## src/rtl/ram_prog_arbiter.sv

```systemverilog
// ram_prog_arbiter: shares the CPU RAM port with an external byte loader and sequences programming sessions
module ram_prog_arbiter #(
    parameter int ADDR_W = 4,
    parameter int DATA_W = 8,
    parameter int DEPTH  = 16
) (
    input  logic              clk,
    input  logic              rst,
    input  logic              prog_req,
    input  logic              cpu_boundary,
    input  logic [ADDR_W-1:0] cpu_addr,
    input  logic [DATA_W-1:0] cpu_wdata,
    input  logic              cpu_we,
    output logic [DATA_W-1:0] cpu_rdata,
    input  logic              ext_valid,
    input  logic [DATA_W-1:0] ext_data,
    input  logic              ext_last,
    output logic              ext_ready,
    output logic [ADDR_W-1:0] ram_addr,
    output logic [DATA_W-1:0] ram_wdata,
    output logic              ram_we,
    input  logic [DATA_W-1:0] ram_rdata,
    output logic              cpu_halt,
    output logic              cpu_restart,
    output logic              prog_done,
    output logic              busy,
    output logic              load_trunc
);
    typedef enum logic [2:0] {RUN, DRAIN, LOAD, CLEAR, DONE} state_t;
    localparam logic [ADDR_W-1:0] LAST = ADDR_W'(DEPTH - 1);
    state_t            state_q, state_d;
    logic [ADDR_W-1:0] cnt_q, cnt_d;
    logic              prog_req_q, prog_req_d;
    logic              load_trunc_q, load_trunc_d;
    logic              at_last;
    always_ff @(posedge clk) begin
        if (rst) begin
            state_q      <= RUN;
            cnt_q        <= '0;
            prog_req_q   <= 1'b0;
            load_trunc_q <= 1'b0;
        end else begin
            state_q      <= state_d;
            cnt_q        <= cnt_d;
            prog_req_q   <= prog_req_d;
            load_trunc_q <= load_trunc_d;
        end
    end
    assign at_last = cnt_q == LAST;
    always_comb begin
        state_d      = state_q;
        cnt_d        = cnt_q;
        prog_req_d   = prog_req;
        load_trunc_d = load_trunc_q;
        ram_addr     = cnt_q;
        ram_wdata    = '0;
        ram_we       = 1'b0;
        case (state_q)
            RUN: begin
                ram_addr  = cpu_addr;
                ram_wdata = cpu_wdata;
                ram_we    = cpu_we;
                state_d   = (prog_req && !prog_req_q) ? DRAIN : RUN;
            end
            DRAIN: begin
                ram_addr  = cpu_addr;
                ram_wdata = cpu_wdata;
                ram_we    = cpu_we;
                if (cpu_boundary) begin
                    state_d      = LOAD;
                    cnt_d        = '0;
                    load_trunc_d = 1'b0;
                end
            end
            LOAD: begin
                // loader writes are suppressed while reset is asserted so an aborted session leaves RAM untouched
                ram_wdata = ext_data;
                ram_we    = ext_valid && !rst;
                if (ext_valid) begin
                    if (at_last) begin
                        state_d      = DONE;
                        load_trunc_d = !ext_last;
                    end else begin
                        state_d = ext_last ? CLEAR : LOAD;
                        cnt_d   = cnt_q + 1'b1;
                    end
                end
            end
            CLEAR: begin
                ram_we  = !rst;
                state_d = at_last ? DONE : CLEAR;
                cnt_d   = at_last ? cnt_q : cnt_q + 1'b1;
            end
            DONE:    state_d = RUN;
            default: state_d = RUN;
        endcase
    end
    assign cpu_rdata   = ram_rdata;
    assign ext_ready   = state_q == LOAD;
    assign cpu_halt    = state_q == LOAD || state_q == CLEAR || state_q == DONE;
    assign busy        = state_q != RUN;
    assign cpu_restart = state_q == DONE;
    assign prog_done   = state_q == DONE;
    assign load_trunc  = load_trunc_q;
endmodule

```

## config.mk

```make
export PLATFORM = asap7
export DESIGN_NAME = ram_prog_arbiter
export DESIGN_NICKNAME = d
export VERILOG_FILES = /design/src/rtl/ram_prog_arbiter.sv
export SDC_FILE = /design/constraint.sdc
export NUM_CORES = 1
export LEC_CHECK = 0
export ABC_CLOCK_PERIOD_IN_PS = 650
export BUFFER_PORTS_ARGS = -buffer_cell BUFx4_ASAP7_75t_R
export CORE_MARGIN = 1.2
export CORE_UTILIZATION = 45
export CORNER = WC
export CTS_CLUSTER_DIAMETER = 15
export CTS_CLUSTER_SIZE = 14
export DETAILED_ROUTE_END_ITERATION = 10
export PLACE_DENSITY = 0.84
export RECOVER_POWER = 25
export SYNTH_ARGS = -nofsm -noshare
export SYNTH_HDL_FRONTEND = slang
export SYNTH_SLANG_ARGS = --single-unit
```

## constraint.sdc

```tcl
# times in ps, capacitances in fF
create_clock -name clk -period 650 [get_ports clk]
set_input_delay 65 -clock clk [delete_from_list [all_inputs] [get_ports clk]]
set_output_delay 65 -clock clk [all_outputs]
set_load 1 [all_outputs]
```

## Word-level counts from Yosys, hierarchy flattened

Cells that the tools add are included.

- Output and inout port bits: 27
- Bits of input ports: 35
- Bits in registers: 9
- Logic and storage cells: 46

- Muxes and demuxes: 18
- Reductions and logical operators: 15
- Equal/unequal tests: 8
- Add/subtract/negate cells: 1

Operators by type and width:

| operator | count |
|---|---|
| 2-to-1 mux 4 bit | 4 |
| case mux 8 bit (2 select lines) | 1 |
| 2-to-1 mux 3 bit | 4 |
| case mux 3 bit (4 select lines) | 1 |
| case mux 4 bit (3 select lines) | 1 |
| == test 3 x 2 -> 1 bit, second input constant | 2 |
| nonzero test 3 bit | 2 |
| 2-to-1 mux 1 bit | 5 |
| adder 4 x 1 -> 4 bit, second input constant | 1 |
| == test 4 bit, second input constant | 1 |
| inequality test 2 bit, second input constant | 2 |
| AND reduction 4 bit | 1 |
| == test 3 x 1 -> 1 bit, second input constant | 1 |
| == test 3 bit, second input constant | 1 |
| logical NOT 1 bit | 3 |
| logical NOT 3 bit | 1 |
| case mux 1 bit (3 select lines) | 1 |
| AND reduction 3 bit | 1 |
| logical AND 1 bit | 2 |
| logical OR 1 bit | 2 |
| inequality test 2 x 1 -> 1 bit, second input constant | 1 |
| case mux 1 bit (2 select lines) | 1 |
| AND reduction 2 bit | 1 |
| nonzero test 2 bit | 1 |
| OR reduction 2 bit | 1 |

## Logic depth before layout (Yosys ltp)

Gate-level depths: netlist of the first run.

- Word-level depth: 4
- Gate-level depth with buffers: 7

## Worst setup path before layout of the first run

OpenSTA, ideal clock, no wires.

- Path kind: register to output
- Start: register state_q[0]
- End: output port ram_wdata[0]
- Arrival time: 282.2 ps
- Path slack: 302.8 ps
- Stages on the path, launching flop included: 6
- Path buffers: 1
- Required time: 585.0 ps
- Path through: DFFHQNx1 > INVx2 > OR3x1 > INVx2 > AO32x1 > BUFx2

- Elaborated cells on any way between the ends: 5
- Classes of those cells: 2 x eq/ne; 1 x mux; 2 x reduce/logical

RTL lines:

| item | RTL line | text |
|---|---|---|
| start, declared | 31 | `state_t state_q, state_d;` |
| start signal, assigned | 43 | `state_q <= state_d;` |
| == test 3 x 2 -> 1 bit | n/a |  |
| named net ext_ready | 18 | `output logic ext_ready,` |
| case mux 8 bit (2 select lines) | 58 | `case (state_q)` |
| end, declared | 20 | `output logic [DATA_W-1:0] ram_wdata,` |

The timed path passes the listed nets, and every way through them passes these cells.

## Worst setup path in the final report of the first run

- Start: register state_q[1]
- End: output port ram_wdata[3]

- Longest elaborated chain between the ends: 3
- Elaborated cells on any way between the ends: 5
- Classes of those cells: 2 x eq/ne; 1 x mux; 2 x reduce/logical

Ends and longest elaborated chain:

| item | RTL line |
|---|---|
| == test 3 x 1 -> 1 bit / logical NOT 3 bit (equally long branches) | 58 |
| OR reduction 2 bit (no line) | n/a |
| case mux 8 bit (2 select lines) (*) | 58 |

Mark *: on every way between the ends. The rest lies on a longest branch, timed or not.

==> results of run 1 <==
## logic make-up (layout without fill, tap and decap cells)
family / after synthesis / count (layout) / share of synthesized area
flip-flops: 9 / 9 / 0.230
buffers and inverters: 36 / 61 / 0.216
AND/OR/NAND/NOR: 34 / 34 / 0.285
AO/OA/AOI/OAI: 27 / 27 / 0.269
## state kept, by name (all words and copies together), names as in the netlist
name and count:
state_q 3, load_trunc 1, prog_req_q 1, cnt_q 4
## stage by stage
stage	utilization	hold slack [ps]	total power [W]	std cells
after global placement	0.630	95.8	0.0000306	163
after floorplan	-	76.0	0.0000252	106
after detailed placement	0.630	96.2	0.0000308	163
final	0.642	34.8	0.0000399	167
after global routing	0.642	34.3	0.0000413	167
after CTS	0.642	35.2	0.0000400	167
## worst max-delay path, cell delays in order (launching register included)
cell and delay [ps]:
DFFHQNx1 168, OR3x1 63, INVx2 30, AO32x1 52, BUFx4 42
## metal layers
metal	up-vias	share of wire
M5	0	0.16
M3	89	0.44
M7	-	0
M6	0	0
M1	410	-
M4	51	0.12
M2	519	0.28
## worst paths after layout
path	start	depth (start not counted)	endpoint
worst max register to register	state_q[1]	5	cnt_q[3]
worst min-delay path	rst	2	load_trunc
worst min register to register	cnt_q[3]	1	cnt_q[3]
worst max-delay path	state_q[1]	4	ram_wdata[3]
## cell usage in the layout, fill, tap and decap left out, types with 2 or more instances in the layout
cell type	Yosys	final
NAND2x1	5	5
OA21x2	3	3
AO21x1	6	6
AND2x2	4	4
NOR2x1	3	3
AO32x1	11	11
BUFx4	0	45
INVx2	2	2
AND3x1	7	7
DFFHQNx1	9	9
BUFx2	22	5
AOI211x1	2	2
OR4x1	3	3
AOI21x1	2	2
INVx1	8	8
OR3x1	6	6
## area by class of cell
| cell class | count | share of cell area |
|---|---|---|
| Clock buffer | 4 | 0.0188 |
| Tap cell | 36 | 0.0677 |
| Multi-Input combinational cell | 61 | 0.408 |
| Inverter | 11 | 0.0348 |
| Sequential cell | 9 | 0.169 |
| Timing Repair Buffer | 46 | 0.301 |
## where the power goes
| part | switching (W) | internal, W | leakage, nW |
|---|---|---|---|
| clock | 0.00000477 | 0.00000484 | 3.77 |
| combinational | 0.00000546 | 0.0000101 | 183 |
| sequential | 0.000000985 | 0.0000135 | 23.3 |
==> reports/qor.yml, run 1 <==
status:
  status: "finished, final reports clean"
final_layout:
  nets: 167
  regArea_um2: 2.62
  drive_above_1_share: 0.496
  final_cell_area_um2: 15.5
  area_delta_synth_final_pct: 35.8
  n_antenna_cell: 0
  multi_input_area_um2: 6.33
  nFillCells: 150
global_route:
  grt_pass1_wl_um: 462
  top_usage_layer: "M3"
  gr-usage-m2: 0.105
  track_usage: 0.0642
  grt_remaining_overflow: 0
  grt_util_m4: 0.0391
  grt_max_degree: 22
  grt_util_m3: 0.113
  grt_pass1_vias: 1074
timing:
  post-route-period-util: 0.742
  tns_ps: 0
  setup_ws_ps: 168
  skew_ps: 3.30
  finalCriticalPeriod_ps: 482
  tightest_slew_ps: 213
  final_max_slew_viol_count: 0
  hold_violations: 0
  slew_headroom: 0.335
  fmax_mhz: 2070
  grt_setup_unrepaired: "false"
  setup_viol: 0
synthesis:
  yosysWarnings: 1
  synth_fp_nets: 141
  syn_avg_cell_area_um2: 0.108
  synth_seq_area_share: 0.230
  synth.largest_area_cell: "DFFHQNx1"
  yosys-top-cells-count: "22 x BUFx2, 11 x AO32x1, 9 x DFFHQNx1"
  yosysMostFrequentCell: "BUFx2"
  synthTopCellsByArea: "DFFHQNx1 23%, BUFx2 14%, AO32x1 11%"
  syn-cell-area_um2: 11.4
  async_flop_share: 0
  synth.top_cell.area_share: 0.230
  synth_ff_type: "DFFHQNx1"
  ys_types: 27
  synth_cells: 106
  yosys_register_bits: 9
route:
  wl_per_cell_um: 1.71
  route.detailed.drc: 0
  via_per_inst: 6.40
  drtIter0Drc: 28
  vias: 1069
  m2Wirelength_um: 80
  routed_wl_um: 285
  m4_length_um: 34
  wl_m3_um: 124
  ant_nets: 0
  drt-pass1-iter-count: 4
flow_run:
  drv_cap: 0
die:
  coreArea_um2: 24.1
  io_pins: 62
  die_y_um: 7.44
  rows: 18
  die_w_um: 7.44
  dieArea_um2: 55.3
  start_util: 0.473
cts:
  cts_root_buf: "BUFx2"
  cts_tree: "built"
  cts_buffers: 3
  cts_hold_buffers: 0
  post-cts-setup-buffers: 0
  cts_buffer_depth: 2
  cts.repair.resized: 0
  cts_sinks: 9
  clkTransAtPathRegs_ps: 29
  clk_latency_ps: 58
  htreeDepth: 1
worst_setup_path:
  r2r_slack_ps: 247
  critPathMaxFanout: 18
  cp-start-kind: "flip-flop"
  cp.arrival_ps: 417
  worstSetupPathType: "reg2out"
  cp-end-kind: "primary output"
  crit_required_ps: 585
placement:
  port_buffers: 45
  dpl_cell_area_um2: 15.2
  place.gp.congestion: 0.461
  hpwl_um: 242
  pre_cts_slack_ps: 239
hold_path:
  hold_path_class: "in2reg"
pwr:
  leakage_nw: 210
  pwr_density_cell_nw_per_um2: 2570
  ir_drop_uv: 1100
Note: power is estimated with default switching activity, not from simulation.
==> run 2: changes to the inputs <==
- ABC_CLOCK_PERIOD_IN_PS: 650 -> 500
- CORE_UTILIZATION: 45 -> 43
- PLACE_DENSITY: 0.84 -> 0.81
- clock period: 650 -> 500 ps (I/O delays scaled with it)
==> run 2 against run 1 <==
  * Combinational power is 31% higher
  * Clock-buffer cell count unchanged
  * Via count shrank 3.7%
  * Utilization shrank 1.4 points
  * Non-clock buffer count unchanged
  * Register-to-register slack worse by 160 ps
  * Largest power group unchanged
  * Sequential power increased by 30%
  * Sequential share of layout area did not move
  * Global-route usage fell by 0.065 points
==> reports/qor.yml, run 2 (synthesis gave the netlist of run 1 again) <==
pwr:
  pwr_density_cell_nw_per_um2: 3350  # +30%
  ir_drop_uv: 1180  # +7.5%
  power_w: 0.0000520  # +30%
  leakage_nw: 210  # unchanged
placement:
  dpl.cell_count: 163  # unchanged
  hpwl_um: 238  # -1.5%
  place.gp.congestion: 0.505  # +9.6%
  port_buffers: 45  # unchanged
cts:
  clk_latency_ps: 59  # about the same
  cts_tree: "built"
  post-cts-setup-buffers: 0  # unchanged
  cts_sinks: 9  # unchanged
  cts_buffer_depth: 2  # unchanged
  htreeDepth: 1  # unchanged
  cts_buffers: 3  # unchanged
  cts_root_buf: "BUFx2"
  clkTransAtPathRegs_ps: 30  # about the same
  cts_hold_buffers: 0  # unchanged
  cts.repair.resized: 0  # unchanged
route:
  drt-pass1-iter-count: 4  # unchanged
  vias: 1029  # -3.7%
  routed_wl_um: 292  # +2.5%
  ant_nets: 0  # unchanged
  route.detailed.drc: 0  # unchanged
  wl_per_cell_um: 1.75  # +2.5%
  via_per_inst: 6.16  # -3.7%
  drtIter0Drc: 44  # +57%
final_layout:
  drive_above_1_share: 0.496  # unchanged
  multi_input_area_um2: 6.33  # unchanged
  n_antenna_cell: 0  # unchanged
  nets: 167  # unchanged
  nFillCells: 126  # -16%
  regMostFlops: "cnt_q"
  mostFrequentLayoutCells: "45 x BUFx4, 11 x AO32x1, 9 x DFFHQNx1"
  regArea_um2: 2.62  # unchanged
  layout_commonest_cell: "BUFx4"
  largest_register_ffs: 4  # unchanged
  reg_top3: "cnt_q: 4 flops, state_q: 3 flops"
  instances_no_fill: 167  # unchanged
  area_delta_synth_final_pct: 35.8  # unchanged
timing:
  hold_violations: 0  # unchanged
  grt_setup_unrepaired: "false"
  setup_viol: 0  # unchanged
  post-route-period-util: 0.935
  finalCriticalPeriod_ps: 467
  final_max_slew_viol_count: 0  # unchanged
  skew_ps: 4.14  # +0.845 ps
  fmax_mhz: 2140
  tns_ps: 0  # unchanged
  tightest_slew_ps: 212  # -0.335 ps
  slew_headroom: 0.336  # +0.00105
worst_setup_path:
  cp.arrival_ps: 417  # about the same
  r2r_cells: 5  # unchanged
  r2r_slack_ps: 89  # -158 ps
  crit_required_ps: 450  # -135 ps
  cp-start-kind: "flip-flop"
  worstSetupPathType: "reg2out"
  r2r-end: "cnt_q[3]"
  critPathMaxFanout: 18  # unchanged
  timing.rr.start: "state_q[1]"
  cp-end-kind: "primary output"
global_route:
  track_usage: 0.0636  # -0.000654
  grt_pass1_wl_um: 469  # +1.5%
  grt_pass1_vias: 1039  # -3.3%
  grt_remaining_overflow: 0  # unchanged
  grt_max_degree: 20  # -9.1%
die:
  dieArea_um2: 57.0  # +3.1%
  io_pins: 62  # unchanged
  die_y_um: 7.55  # +1.6%
  start_util: 0.463  # -0.0101
  rows: 18  # unchanged
  die_w_um: 7.55  # +1.6%
  coreArea_um2: 24.7  # +2.2%
flow_run:
  drv_cap: 0  # unchanged
hold_path:
  holdPathEnd: "load_trunc"
  min_path_cells: 2  # unchanged
  holdCritStartpoint: "rst"
  hold_path_class: "in2reg"
status:
  status: "finished, final reports clean"
==> run 2: cell counts in the layout (fill, tap and decap cells not counted) <==
No cell type changed its count.
==> run 2: layer usage <==
layer / global-route usage / wire length [µm] / up-vias
M7: 0 / 0 / -
M6: 0 / 0 / 0
M5: 0.0500 / 29 / 0
M4: 0.0503 / 50 / 38
M3: 0.103 / 118 / 76
M2: 0.116 / 94 / 505
M1: - / - / 410
==> run 2: layout make-up <==
class | instances | share of cell area
inverter | 11 | 0.0348
multi-input combinational | 61 | 0.408
tap | 36 | 0.0677
sequential | 9 | 0.169
timing repair buffer | 46 | 0.301
clock buffer | 4 | 0.0188
==> run 2: critical path, stage by stage (launching register included) <==
cell	delay, ps
DFFHQNx1	168
OR3x1	63
INVx2	30
AO32x1	53
BUFx4	42
==> run 2: per-stage QoR <==
stage          hold slack [ps]  instance area (µm²)  setup WS, ps   util
3_3_place_gp              87.3                 15.2           101  0.616
4_1_cts                   20.4                 15.5          32.1  0.628
2_1_floorplan             61.0                 11.4           159      -
5_1_grt                   18.2                 15.5          15.1  0.628
6_report                  19.7                 15.5          32.5  0.628
3_5_place_dp              87.8                 15.2          96.3  0.616
==> run 2: power breakdown <==
group	internal, W	leakage [nW]	switching (W)
clock	0.00000629	3.77	0.00000628
sequential	0.0000176	23.3	0.00000129
combinational	0.0000131	183	0.00000724
==> run 2: how the worst max path moves through the flow <==
stage | to | slack (ps) | from
finish | ram_wdata[2] | 33 | state_q[1]
global route | ram_wdata[6] | 15 | state_q[1]
CTS | ram_wdata[6] | 32 | state_q[1]
detailed placement | cnt_q[3] | 96 | state_q[1]
global placement | cnt_q[3] | 101 | state_q[1]
floorplan | load_trunc | 159 | state_q[0]
==> run 3: changes to the inputs <==
- BUFFER_PORTS_ARGS: -buffer_cell BUFx4_ASAP7_75t_R -> -buffer_cell BUFx2_ASAP7_75t_R
- CORE_MARGIN: 1.2 -> 2
- CTS_CLUSTER_SIZE: 14 -> 16
==> run 3 against run 2 <==
  * Combinational power down 16%
  * Hold slack gained 3.2 ps
  * Register-to-register slack better by 29 ps
  * Fmax is 6.0% higher
  * Final cell count is 0.60% higher
  * Largest power group is now sequential cells
==> reports/qor.yml, run 3 (synthesis gave the netlist of run 1 again) <==
cts:
  cts_sinks: 9  # unchanged
  cts.repair.resized: 0  # unchanged
  cts_buffers: 3  # unchanged
  cts_root_buf: "BUFx2"
  post-cts-setup-buffers: 0  # unchanged
  htreeDepth: 1  # unchanged
  cts_buffer_depth: 2  # unchanged
  clk_latency_ps: 58  # about the same
  cts_tree: "built"
  clkTransAtPathRegs_ps: 28  # -2 ps
  cts_hold_buffers: 0  # unchanged
flow_run:
  drv_cap: 0  # unchanged
worst_setup_path:
  r2r_slack_ps: 118  # +29 ps
  cp-start-kind: "flip-flop"
  critPathMaxFanout: 13  # -5
  r2r_cells: 5  # unchanged
  worstSetupPathType: "reg2out"
  crit_required_ps: 450  # about the same
  timing.rr.start: "state_q[2]"
  cp-end-kind: "primary output"
  r2r-end: "cnt_q[3]"
  cp.arrival_ps: 391  # -27 ps
final_layout:
  largest_register_ffs: 4  # unchanged
  n_antenna_cell: 0  # unchanged
  layout_commonest_cell: "BUFx2"
  reg_top3: "cnt_q: 4 flops, state_q: 3 flops"
  area_delta_synth_final_pct: 24.9
  regMostFlops: "cnt_q"
  nFillCells: 143  # +13%
  final_cell_area_um2: 14.3  # -8.0%
  mostFrequentLayoutCells: "51 x BUFx2, 11 x AO32x1, 9 x DFFHQNx1"
  nets: 168  # +0.60%
  drive_above_1_share: 0.500  # +0.00382
pwr:
  p_switching_w: 0.0000145  # -2.4%
  p_clk_frac: 0.255  # +0.013
  seqPwrFrac: 0.388  # +0.024
  leakage_nw: 173  # -18%
  switching_share: 0.300  # +0.0151
  p_comb_frac: 0.357  # -0.038
  p_int_w: 0.0000336  # -9.2%
  ir_drop_uv: 1630  # +38%
  pwr_density_cell_nw_per_um2: 3380  # +0.76%
die:
  die_y_um: 9.15  # +21%
  die_w_um: 9.15  # +21%
  coreArea_um2: 24.7  # unchanged
  rows: 18  # unchanged
  start_util: 0.463  # unchanged
  io_pins: 62  # unchanged
  dieArea_um2: 83.8  # +47%
route:
  ant_nets: 0  # unchanged
  route.detailed.drc: 0  # unchanged
  routed_wl_um: 326  # +12%
  drt-pass1-iter-count: 4  # unchanged
  wl_per_cell_um: 1.94  # +11%
  drtIter0Drc: 17  # -61%
  vias: 1051  # +2.1%
  top_layer: "M5"
  wl_m3_um: 127  # +7.6%
  m2Wirelength_um: 104  # +11%
  m4_length_um: 62  # +24%
  via_per_inst: 6.26  # +1.5%
timing:
  fmax_mhz: 2270  # +6.0%
  skew_ps: 3.47  # -0.674 ps
  slew_headroom: 0.495  # +0.159
  final_max_slew_viol_count: 0  # unchanged
  finalCriticalPeriod_ps: 441  # -26.7 ps
  setup_viol: 0  # unchanged
  post-route-period-util: 0.882  # -0.0533
  grt_setup_unrepaired: "false"
  tightest_slew_ps: 162  # -50.7 ps
  tns_ps: 0  # unchanged
  hold_ws_ps: 22.8  # +3.18 ps
  hold_violations: 0  # unchanged
placement:
  port_buffers: 45  # unchanged
  dpl_cell_area_um2: 14.0  # -8.1%
  place.gp.congestion: 0.535  # +6.0%
  hpwl_um: 277  # +16%
global_route:
  grt_remaining_overflow: 0  # unchanged
  grt_max_degree: 18  # -10%
  grt_pass1_vias: 1007  # -3.1%
  track_usage: 0.0469  # -0.0166
  grt_pass1_wl_um: 506  # +7.9%
hold_path:
  holdPathEnd: "prog_req_q"
  hold_path_class: "in2reg"
  min_path_cells: 2  # unchanged
  holdCritStartpoint: "prog_req"
status:
  status: "finished, final reports clean"
==> run 3: cell types whose count changed in the layout (fill, tap and decap cells not counted), sizes merged <==
cell  change
BUF       +1
==> run 3: power groups by stage <==
stage | registers, W | clock network, W | logic, W
floorplan | 0.0000187 | 0 | 0.0000140
global placement | 0.0000193 | 0 | 0.0000173
detailed placement | 0.0000193 | 0 | 0.0000174
CTS | 0.0000187 | 0.0000125 | 0.0000174
global route | 0.0000187 | 0.0000132 | 0.0000181
finish | 0.0000187 | 0.0000123 | 0.0000172
==> run 3: area by class of cell <==
class,count,area [µm²],share of cell area
Timing Repair Buffer,47,3.43,0.240
Tap cell,36,1.05,0.0736
Clock buffer,4,0.292,0.0204
Multi-Input combinational cell,61,6.33,0.444
Inverter,11,0.539,0.0378
Sequential cell,9,2.62,0.184
==> run 3: through the flow <==
stage / worst slack, ps / power (W) / utilization / std cells
CTS: 59.4 / 0.0000486 / 0.578 / 168
global route: 45.9 / 0.0000501 / 0.578 / 168
global placement: 130 / 0.0000365 / 0.566 / 164
finish: 59.2 / 0.0000482 / 0.578 / 168
detailed placement: 125 / 0.0000367 / 0.566 / 164
floorplan: 159 / 0.0000327 / - / 106
==> run 3: how the worst max path moves through the flow <==
stage                     startpoint          end  depth (start not counted)  slack, ps
final                     state_q[1]  ram_addr[3]                          5         59
after global routing      state_q[1]  ram_addr[3]                          5         46
after CTS                 state_q[1]  ram_addr[3]                          5         59
after detailed placement  state_q[2]     cnt_q[3]                          5        125
after global placement    state_q[2]     cnt_q[3]                          5        130
after floorplan           state_q[0]   load_trunc                          5        159
==> run 3: routing by layer <==
metal	global-route usage	vias to the layer above
M3	0.0771	87
M2	0.0782	511
M7	0	-
M4	0.0444	41
M1	-	412
M5	0.0359	0
M6	0	0
==> run 3: worst max-delay path: stages (launching register included) <==
cell and delay [ps]:
DFFHQNx1 145, BUFx2 71, NAND2x1 31, NAND2x1 25, OA21x2 34, BUFx2 27
